$ cat src/rtl/perm_pkg.sv
// Shared types and helpers for the serial 320-bit permutation controller.
// Phase encoding, lane-mux encodings and the per-phase lane control table.
package perm_pkg;

    localparam int LANE_W  = 64;
    localparam int CONST_W = 8;

    localparam logic [1:0] SEL_PASS  = 2'b00;
    localparam logic [1:0] SEL_CONST = 2'b01;
    localparam logic [1:0] SEL_SBOX  = 2'b11;
    localparam logic [1:0] SEL_LIN   = 2'b10;

    // Round phases are listed in execution order; the FSM advances by +1 within a round.
    typedef enum logic [3:0] {
        PH_IDLE, PH_LOAD, PH_PC_HI, PH_PC_LO, PH_SBOX,
        PH_LX0, PH_LX1, PH_LX2, PH_LX3_HI, PH_LX3_LO, PH_LX4, PH_LFIN
    } phase_e;

    typedef struct packed {
        logic [1:0] state_sel;
        logic [4:0] enable;
        logic       temp_enable;
        logic [2:0] temp_sel;
    } lane_ctrl_t;

    function automatic logic [CONST_W-1:0] round_const(input logic [3:0] i);
        return {4'hF - i, i};
    endfunction

    function automatic lane_ctrl_t phase_ctrl(input phase_e ph);
        lane_ctrl_t c;
        c = '0;
        case (ph)
            PH_LOAD, PH_PC_HI: c = '{SEL_PASS,  5'b11111, 1'b0, 3'b000};
            PH_PC_LO:          c = '{SEL_CONST, 5'b11111, 1'b0, 3'b000};
            PH_SBOX:           c = '{SEL_SBOX,  5'b11111, 1'b0, 3'b000};
            PH_LX0:            c = '{SEL_LIN,   5'b10000, 1'b1, 3'b000};
            PH_LX1:            c = '{SEL_LIN,   5'b11000, 1'b1, 3'b001};
            PH_LX2:            c = '{SEL_LIN,   5'b01100, 1'b1, 3'b011};
            PH_LX3_HI:         c = '{SEL_LIN,   5'b00110, 1'b1, 3'b010};
            PH_LX3_LO:         c = '{SEL_LIN,   5'b00110, 1'b1, 3'b110};
            PH_LX4:            c = '{SEL_LIN,   5'b00011, 1'b1, 3'b111};
            PH_LFIN:           c = '{SEL_LIN,   5'b00001, 1'b1, 3'b101};
            default:           c = '0;
        endcase
        return c;
    endfunction

endpackage

$ cat src/rtl/perm_slice_counter.sv
// Wrapping slice counter: runs over 0..len_m1 (or len_m1..0 when COUNT_DOWN)
// and flags the final slice of the current phase.
module perm_slice_counter #(
    parameter int CNT_W      = 6,
    parameter bit COUNT_DOWN = 1'b0
) (
    input  logic             clk,
    input  logic             rst,
    input  logic             clr,
    input  logic             en,
    input  logic [CNT_W-1:0] len_m1,
    output logic [CNT_W-1:0] cnt,
    output logic             last
);

    logic [CNT_W-1:0] cnt_reg;

    generate
        if (COUNT_DOWN) begin : g_down
            always_ff @(posedge clk) begin
                if (rst || clr)
                    cnt_reg <= len_m1;
                else if (en)
                    cnt_reg <= (cnt_reg == '0) ? len_m1 : cnt_reg - CNT_W'(1);
            end
            assign last = (cnt_reg == '0);
        end else begin : g_up
            always_ff @(posedge clk) begin
                if (rst || clr)
                    cnt_reg <= '0;
                else if (en)
                    cnt_reg <= (cnt_reg == len_m1) ? '0 : cnt_reg + CNT_W'(1);
            end
            assign last = (cnt_reg == len_m1);
        end
    endgenerate

    assign cnt = cnt_reg;

endmodule

$ cat src/rtl/serial_perm_ctrl.sv
// Round/phase sequencer for the serial 5x64-bit permutation datapath: owns the
// slice and round counters, drives lane enables/muxes and the round constant.
module serial_perm_ctrl
    import perm_pkg::*;
#(
    parameter int SLICE_W    = 1,
    parameter int MAX_ROUNDS = 12
) (
    input  logic       clk,
    input  logic       rst,
    input  logic       start,
    input  logic       cfg_load,
    input  logic [3:0] cfg_rounds,
    input  logic       abort,
    output logic       ready,
    output logic       busy,
    output logic       done,
    output logic [1:0] state_sel,
    output logic [4:0] enable,
    output logic       temp_enable,
    output logic [2:0] temp_sel,
    output logic [3:0] round_idx,
    output logic [7:0] rc,
    output logic [5:0] slice_cnt
);

    generate
        if (SLICE_W != 1 && SLICE_W != 2 && SLICE_W != 4 && SLICE_W != 8) begin : g_bad_slice_w
            $error("serial_perm_ctrl: SLICE_W must be 1, 2, 4 or 8");
        end
        if (MAX_ROUNDS < 1 || MAX_ROUNDS > 15) begin : g_bad_max_rounds
            $error("serial_perm_ctrl: MAX_ROUNDS must be 1..15");
        end
    endgenerate

    localparam int L = LANE_W / SLICE_W;
    localparam int H = (LANE_W - 8) / SLICE_W;
    localparam logic [5:0] FULL_M1 = 6'(L - 1);
    localparam logic [5:0] HI_M1   = 6'(H - 1);
    localparam logic [5:0] LO_M1   = 6'(L - H - 1);
    localparam logic [3:0] MAX_R   = 4'(MAX_ROUNDS);

    phase_e     state_reg, state_next;
    logic [3:0] round_idx_reg, round_idx_next;
    logic [3:0] rounds_reg, rounds_next;
    logic       done_reg, done_next;
    logic [5:0] len_m1;
    logic       slice_last;
    logic [3:0] rc_i;
    lane_ctrl_t ctrl;

    perm_slice_counter #(.CNT_W(6), .COUNT_DOWN(1'b0)) u_slice_cnt (
        .clk    (clk),
        .rst    (rst),
        .clr    (abort || (state_reg == PH_IDLE)),
        .en     (state_reg != PH_IDLE),
        .len_m1 (len_m1),
        .cnt    (slice_cnt),
        .last   (slice_last)
    );

    always_ff @(posedge clk) begin
        if (rst) begin
            state_reg     <= PH_IDLE;
            round_idx_reg <= '0;
            rounds_reg    <= '0;
            done_reg      <= 1'b0;
        end else begin
            state_reg     <= state_next;
            round_idx_reg <= round_idx_next;
            rounds_reg    <= rounds_next;
            done_reg      <= done_next;
        end
    end

    always_comb begin
        state_next     = state_reg;
        round_idx_next = round_idx_reg;
        rounds_next    = rounds_reg;
        done_next      = 1'b0;
        case (state_reg)
            PH_PC_HI, PH_LX3_HI: len_m1 = HI_M1;
            PH_PC_LO, PH_LX3_LO: len_m1 = LO_M1;
            default:             len_m1 = FULL_M1;
        endcase

        if (state_reg == PH_IDLE) begin
            if (start) begin
                // Zero or out-of-range round counts run the full schedule.
                rounds_next = (cfg_rounds == 4'd0 || cfg_rounds > MAX_R) ? MAX_R : cfg_rounds;
                state_next  = cfg_load ? PH_LOAD : PH_PC_HI;
            end
        end else if (slice_last) begin
            if (state_reg == PH_LFIN) begin
                if (round_idx_reg == rounds_reg - 4'd1) begin
                    state_next     = PH_IDLE;
                    round_idx_next = '0;
                    done_next      = 1'b1;
                end else begin
                    state_next     = PH_PC_HI;
                    round_idx_next = round_idx_reg + 4'd1;
                end
            end else begin
                state_next = phase_e'(state_reg + 4'd1);
            end
        end

        if (abort) begin
            state_next     = PH_IDLE;
            round_idx_next = '0;
            done_next      = 1'b0;
        end
    end

    assign ctrl        = phase_ctrl(state_reg);
    assign state_sel   = ctrl.state_sel;
    assign enable      = ctrl.enable;
    assign temp_enable = ctrl.temp_enable;
    assign temp_sel    = ctrl.temp_sel;

    assign ready     = (state_reg == PH_IDLE);
    assign busy      = (state_reg != PH_IDLE);
    assign done      = done_reg;
    assign round_idx = round_idx_reg;
    // Short runs use the tail of the constant schedule so the last round is always i = MAX_ROUNDS-1.
    assign rc_i      = MAX_R - rounds_reg + round_idx_reg;
    assign rc        = busy ? round_const(rc_i) : '0;

endmodule

$ cat config.mk
export PLATFORM = asap7
export DESIGN_NAME = serial_perm_ctrl
export DESIGN_NICKNAME = d
export VERILOG_FILES = /design/src/rtl/perm_pkg.sv /design/src/rtl/perm_slice_counter.sv /design/src/rtl/serial_perm_ctrl.sv
export SDC_FILE = /design/constraint.sdc
export NUM_CORES = 1
export LEC_CHECK = 0
export BUFFER_PORTS_ARGS = -buffer_cell BUFx2_ASAP7_75t_R
export CAP_MARGIN = 10
export CORE_MARGIN = 1
export CORE_UTILIZATION = 35
export CORNER = BC
export CTS_BUF_LIST = BUFx4_ASAP7_75t_R BUFx8_ASAP7_75t_R BUFx16f_ASAP7_75t_R
export DETAILED_ROUTE_END_ITERATION = 8
export SLEW_MARGIN = 20
export SYNTH_ARGS = -nofsm -noshare
export SYNTH_HDL_FRONTEND = slang
export SYNTH_SLANG_ARGS = --single-unit
export TNS_END_PERCENT = 1
$ cat constraint.sdc
# times in ps, capacitances in fF
create_clock -name clk -period 375 [get_ports clk]
set_clock_uncertainty 5 [all_clocks]
set_input_delay 37.5 -clock clk [delete_from_list [all_inputs] [get_ports clk]]
set_output_delay 37.5 -clock clk [all_outputs]
set_load 2 [all_outputs]
== Word-level counts from Yosys, hierarchy flattened ==
Memory sizes are Yosys's and may differ from the RTL's. A register that Yosys moved wholly into a read port is not among the register bits.
Index checks and enable logic that the tools add are counted.

* Logic and storage cells: 53
* Input port bits: 9
* Flip-flop bits (word level): 19
* Memories kept: 1
* ROM bits: 176
* Output and inout port bits: 32

* $add $sub $neg: 7
* Bitwise gates (word level): 3
* Reduce and logical (&&, ||, !) cells: 14
* Eq/ne operators: 8
* Order comparisons: 1
* Muxes and demuxes: 14

{| class="wikitable"
|+ Memory list
! name !! words !! bits a word !! rd ports !! clocked after memory_dff !! wr ports !! line !! text
|-
| (name not given) || 16 || 11 || 1 || 1 || 0 || perm_pkg.sv:33 || <nowiki>case (ph)</nowiki>
|}

{| class="wikitable"
|+ Operators by type and width
! cell !! count
|-
| two-way mux 4 bit || 8
|-
| == test 4 bit, second input constant || 3
|-
| one-hot mux 6 bit (2 select lines) || 1
|-
| adder 4 x 1 -> 4 bit, second input constant || 2
|-
| == test 4 x 2 -> 1 bit, second input constant || 2
|-
| logical NOT 4 bit || 2
|-
| two-way mux 8 bit || 1
|-
| subtractor 4 bit, first input constant || 2
|-
| adder 6 x 1 -> 6 bit, second input constant || 1
|-
| == test 6 bit || 1
|-
| two-way mux 6 bit || 1
|-
| OR reduction 2 bit || 3
|-
| OR reduction 5 bit || 1
|-
| adder 4 bit || 1
|-
| == test 4 bit || 1
|-
| greater-than comparator 4 bit, second input constant || 1
|-
| two-way mux 2 bit || 2
|-
| AND reduction 2 bit || 2
|-
| nonzero test 4 bit || 1
|-
| subtractor 4 x 1 -> 4 bit, second input constant || 1
|-
| logical OR 1 bit || 3
|-
| inverter 1 bit || 3
|-
| AND reduction 3 bit || 1
|-
| inequality test 2 bit, second input constant || 1
|-
| other kinds (2) || 2
|}

== Logic depth before layout (Yosys ltp) ==
* Depth after elaboration: 8
* Mapped depth: 10
* Depth with buffers taken out: 9

== Hierarchy ==
Synthesis repeated with hierarchy kept, for this count alone.

* Cells, all modules: 226
* Area, all modules: 27.556 µm²

{| class="wikitable"
|+ Modules (own cells, without submodules)
! module !! area each (µm²) !! cells an instance !! times used !! seq. area each (µm²)
|-
| serial_perm_ctrl || 21.345 || 178 || 1 || 6.998
|-
| perm_slice_counter || 6.211 || 48 || 1 || 1.750
|}

== Worst setup path after synthesis ==
No wires, ideal clock.

* Kind: reg-to-reg
* From: register state_reg[1]
* To: register, netlist name ctrl[1]
* Library setup time: 15.3 ps
* Path buffers: 1
* Arrival: 255.7 ps
* Data required time: 354.7 ps
* Stages on the path, launching flop included: 10
* Path slack: 99.0 ps
* Period minus slack after synthesis: 276.0 ps
* Path through: DFFHQNx1 > XNOR2x1 > OR5x1 > AOI221x1 > NAND2x1 > NAND3x1 > OA21x2 > BUFx3 > AND2x2 > AO22x1

* Longest elaborated chain between the ends: 8
* Elaborated cells on any way between the ends: 19
* Those cells by class: 1 x add/sub; 7 x eq/ne; 6 x mux; 5 x reduce/logical

{| class="wikitable"
|+ RTL lines
! what !! line !! text
|-
| start, declared || serial_perm_ctrl.sv:43 || <nowiki>phase_e state_reg, state_next;</nowiki>
|-
| start signal, assigned || serial_perm_ctrl.sv:69 || <nowiki>state_reg <= state_next;</nowiki>
|-
| == test 4 x 2 -> 1 bit / == test 4 bit (equally long branches) || serial_perm_ctrl.sv:81 || <nowiki>case (state_reg)</nowiki>
|-
| OR reduction 2 bit || serial_perm_ctrl.sv:81 ||
|-
| one-hot mux 6 bit (2 select lines) || serial_perm_ctrl.sv:81 ||
|-
| == test 6 bit || perm_slice_counter.sv:34 || <nowiki>assign last = (cnt_reg == len_m1);</nowiki>
|-
| nonzero test 2 bit (no source line) || - ||
|-
| AND reduction 2 bit (no source line) || - ||
|-
| two-way mux 4 bit (no source line) (*) (2 in a row) || - ||
|}

Every way passes the cells marked *; elsewhere a longest branch is shown, timed or not. The select of a mux whose other input is x is not followed.
A chain may end at the register's enable or synchronous reset.

== Final worst setup path ==
* From: register state_reg[1]
* To: register, netlist name ctrl[6]

* Longest elaborated chain between the ends: 8
* Elaborated cells on any way between the ends: 19
* Those cells by class: 1 x add/sub; 7 x eq/ne; 6 x mux; 5 x reduce/logical

{| class="wikitable"
|+ RTL lines
! what !! line
|-
| == test 4 x 2 -> 1 bit / == test 4 bit (equally long branches) || serial_perm_ctrl.sv:81
|-
| OR reduction 2 bit || serial_perm_ctrl.sv:81
|-
| one-hot mux 6 bit (2 select lines) || serial_perm_ctrl.sv:81
|-
| == test 6 bit || perm_slice_counter.sv:34
|-
| nonzero test 2 bit (no source line) || -
|-
| AND reduction 2 bit (no source line) || -
|-
| two-way mux 4 bit (no source line) (*) (2 in a row) || -
|}

Marked as above.

==> summary.md <==
| Metric | Value |
|---|---|
| Status | `finished clean` |
| Peak supply drop | `~2.2 mV` |
| IO Pins | `between 40 and 50` |
| Main combinational cell family by area after synthesis | `simple AND/OR/NAND/NOR gates` |
| Hold_buf cts | `0` |
| Post-synthesis compound-gate area fraction | `21.7%` |
| Placer Congestion | `0.527` |
| TritonCTS Sinks | `30` |
| PwrDens | `8880 nW/µm²` |
| Via density per instance | `5.94` |
| Root Driver | `BUFx4` |
| Critical Path Fanout Max | `11` |
| Multi-input gate area | `14.3 µm²` |
| Core area | `about 70 µm²` |
| Pins Over Slew Limit | `0` |
| Fin worst setup slack | `between 70 and 80 ps` |
| Min cycle time layout | `300 ps` |
| Pwr Total | `between 0.2 and 0.3 mW` |
| Synth cell count leaders | `32 x INVx1, 30 x DFFHQNx1, 14 x OA21x2` |
| Min-delay worst type | `in2reg` |
| Mapped Avg Cell Area | `~0.12 µm²` |
| Ratio of cells with drive above 1 in the final layout | `43.5%` |
| Simple-gate share of the synthesized area | `25.7%` |
| Post_cts resized | `0` |
| Ys async rst share | `0%` |
| Iteration-0 DRC Markers | `26` |
| Post-route ant nets | `0` |
| Top-count cell post-synth | `INVx1` |
| Pin count of the biggest net entering global routing | `15` |
| Pre-CTS WS | `69.1 ps` |
| CTS clock-pin slew for the worst setup and hold paths | `14 ps` |
| Mapped cell area | `25.3 µm²` |
| Endpoints failing hold | `0` |
| Crit Path Class | `reg2reg` |
| Data arrival, critical path | `334 ps` |
| Slew margin rel. | `between 70% and 80%` |
| P&R area growth vs syn | `20.0%` |
| Worst slew pin tran | `81.6 ps` |
| # diodes | `0` |
| Synth warnings | `1` |
| CP Cell Sequence | `XNOR2x1, OR5x1, AOI221x1, NAND2x1, NAND3x1, OA21x2, INVx3, OR4x1, OA211x2` |
| DP HPWL | `348 µm` |
| GRT Overall Usage | `5.06%` |
| Adder-cell area share of the yosys netlist | `0.806%` |
| TritonRoute pass-1 iters | `2` |
| Nets | `around 260` |
| Synthesized instance count | `204` |
| Die Height | `around 11 µm` |
| Startpoint Class | `flip-flop` |
| Synth top area share | `34.5%` |
| FILL cells | `384` |
| Setup TNS | `0 ps` |
| Crit path largest cell delay | `55 ps` |
| Die ar. | `110 µm²` |
| Critical path capture point type | `flip-flop` |
| Fmax | `3330 MHz` |
| XOR/XNOR Fraction of Synth Area | `8.34%` |
| Sequential fraction of the synthesis area | `~35%` |
| Ranking of synthesized cells by area | `DFFHQNx1 35%, OA21x2 5.6%, INVx1 5.5%, AND3x1 4.5%, NOR2x1 4.5%` |
| Vias in the first global route | `approximately 1,700` |
| H-Tree Depth | `2` |
| Final Cell Area | `30.4 µm²` |
| CTS tree | `done` |
| Via count | `1,830` |
| Synth Flop Type | `DFFHQNx1` |
| Total CTS buffers | `5` |
| Final Cycle Share | `between 80% and 90%` |
| Clock Latency Late Sink | `40 ps` |
| Slowest-stage cell, CP | `DFFHQNx1` |
| Netlist cell types | `40` |
| Final global-route overflow total | `0` |
| Num rows | `31` |
| Total Routed Length | `435 µm` |
| Worst Path Required | `409 ps` |
| Synthesized flop and latch total | `30` |
| P_leak | `19.3 nW` |
| # DRC | `0` |
| CTS Buffer Depth | `2` |
| Port bufs | `40` |
| RSZ-0062 raised after global routing | `false` |
| Setup bufs post-CTS | `0` |
| Syn Nets | `214` |
| Max FFs per register | `11` |
| Reg area | `8.75 µm²` |
| DP Area | `29.6 µm²` |
| WHS | `just under 6 ps` |
| Die width | `10.5 µm` |
| Top cell type by total area after synthesis | `DFFHQNx1` |
| Max-cap violation count | `0` |
| Routed len/inst | `1.41 µm` |
| Starting Density | `35.7%` |
| Final setup fails | `0` |
| First-pass GRT wire length | `just over 700 µm` |
==> power breakdown <==
part | leakage (nW) | internal, mW | total (mW) | switching, mW
Clock | 0.641 | 0.0508 | 0.0926 | 0.0417
Combinational | 13.8 | 0.0239 | 0.0475 | 0.0236
Sequential | 4.92 | 0.126 | 0.130 | 0.00403
==> final timing paths <==
| path | from | to | slack [ps] | depth (start not counted) |
|---|---|---|---|---|
| setup / recovery | state_reg[1] | ctrl[6] | 75 | 9 |
| hold / removal | rst | rounds_reg[2] | 6 | 2 |
| setup reg to reg | state_reg[1] | ctrl[6] | 75 | 9 |
| hold reg to reg | u_slice_cnt.cnt[0] | u_slice_cnt.cnt[0] | 40 | 1 |
==> metal layers <==
metal	track usage, %	wire length [µm]	part of all wire (%)	vias up
M5	2.33	25	5.7	0
M1	-	-	-	748
M4	2.09	32	7.4	33
M7	0	0	0	-
M2	10.9	177	41	957
M3	9.49	199	46	92
M6	0	0	0	0
==> stage by stage <==
stage          instances  util (%)
2_1_floorplan        204         -
5_1_grt              308      42.9
4_1_cts              308      42.9
3_3_place_gp         300      41.7
6_report             308      42.9
3_5_place_dp         300      41.7
==> logic make-up after synthesis <==
kind of cell	after synthesis
compound gates	46
xor+xnor	13
fa+ha+maj	1
buf+inv	43
flops	30
simple gates	71
==> critical path: cells and delay by family, from the launching register on <==
family                    cells  cell delay, ps
and+or+nand+nor               4             101
buffers and inverters         1              14
DFF                           1              55
AOI/OAI and AO/OA             3              97
xor gates and xnor gates      1              25
==> cell usage in the layout (no fill, tap or decap), types with 3 or more instances in the layout <==
cell | netlist | final
BUFx4 | 0 | 6
XOR2x2 | 4 | 4
NAND2x1 | 9 | 9
NOR2x1 | 13 | 13
AO21x1 | 8 | 8
AOI211x1 | 3 | 3
XNOR2x2 | 7 | 7
BUFx2 | 4 | 40
DFFHQNx1 | 30 | 30
OA211x2 | 6 | 6
AOI21x1 | 4 | 4
AND2x2 | 12 | 12
OA21x2 | 14 | 14
AND3x1 | 13 | 13
INVx2 | 3 | 4
OR2x2 | 5 | 5
INVx1 | 32 | 32
OR3x1 | 10 | 10
AND4x1 | 3 | 3
OAI21x1 | 3 | 3
==> layout make-up <==
| cell class | instances | area share [%] |
|---|---|---|
| tap | 62 | 5.94 |
| clock inverter | 1 | 0.192 |
| sequential | 30 | 28.8 |
| multi-input combinational | 131 | 47.2 |
| inverter | 37 | 5.75 |
| timing repair buffer | 40 | 9.59 |
| clock buffer | 7 | 2.59 |
Note: power is estimated with default switching activity, not from simulation.
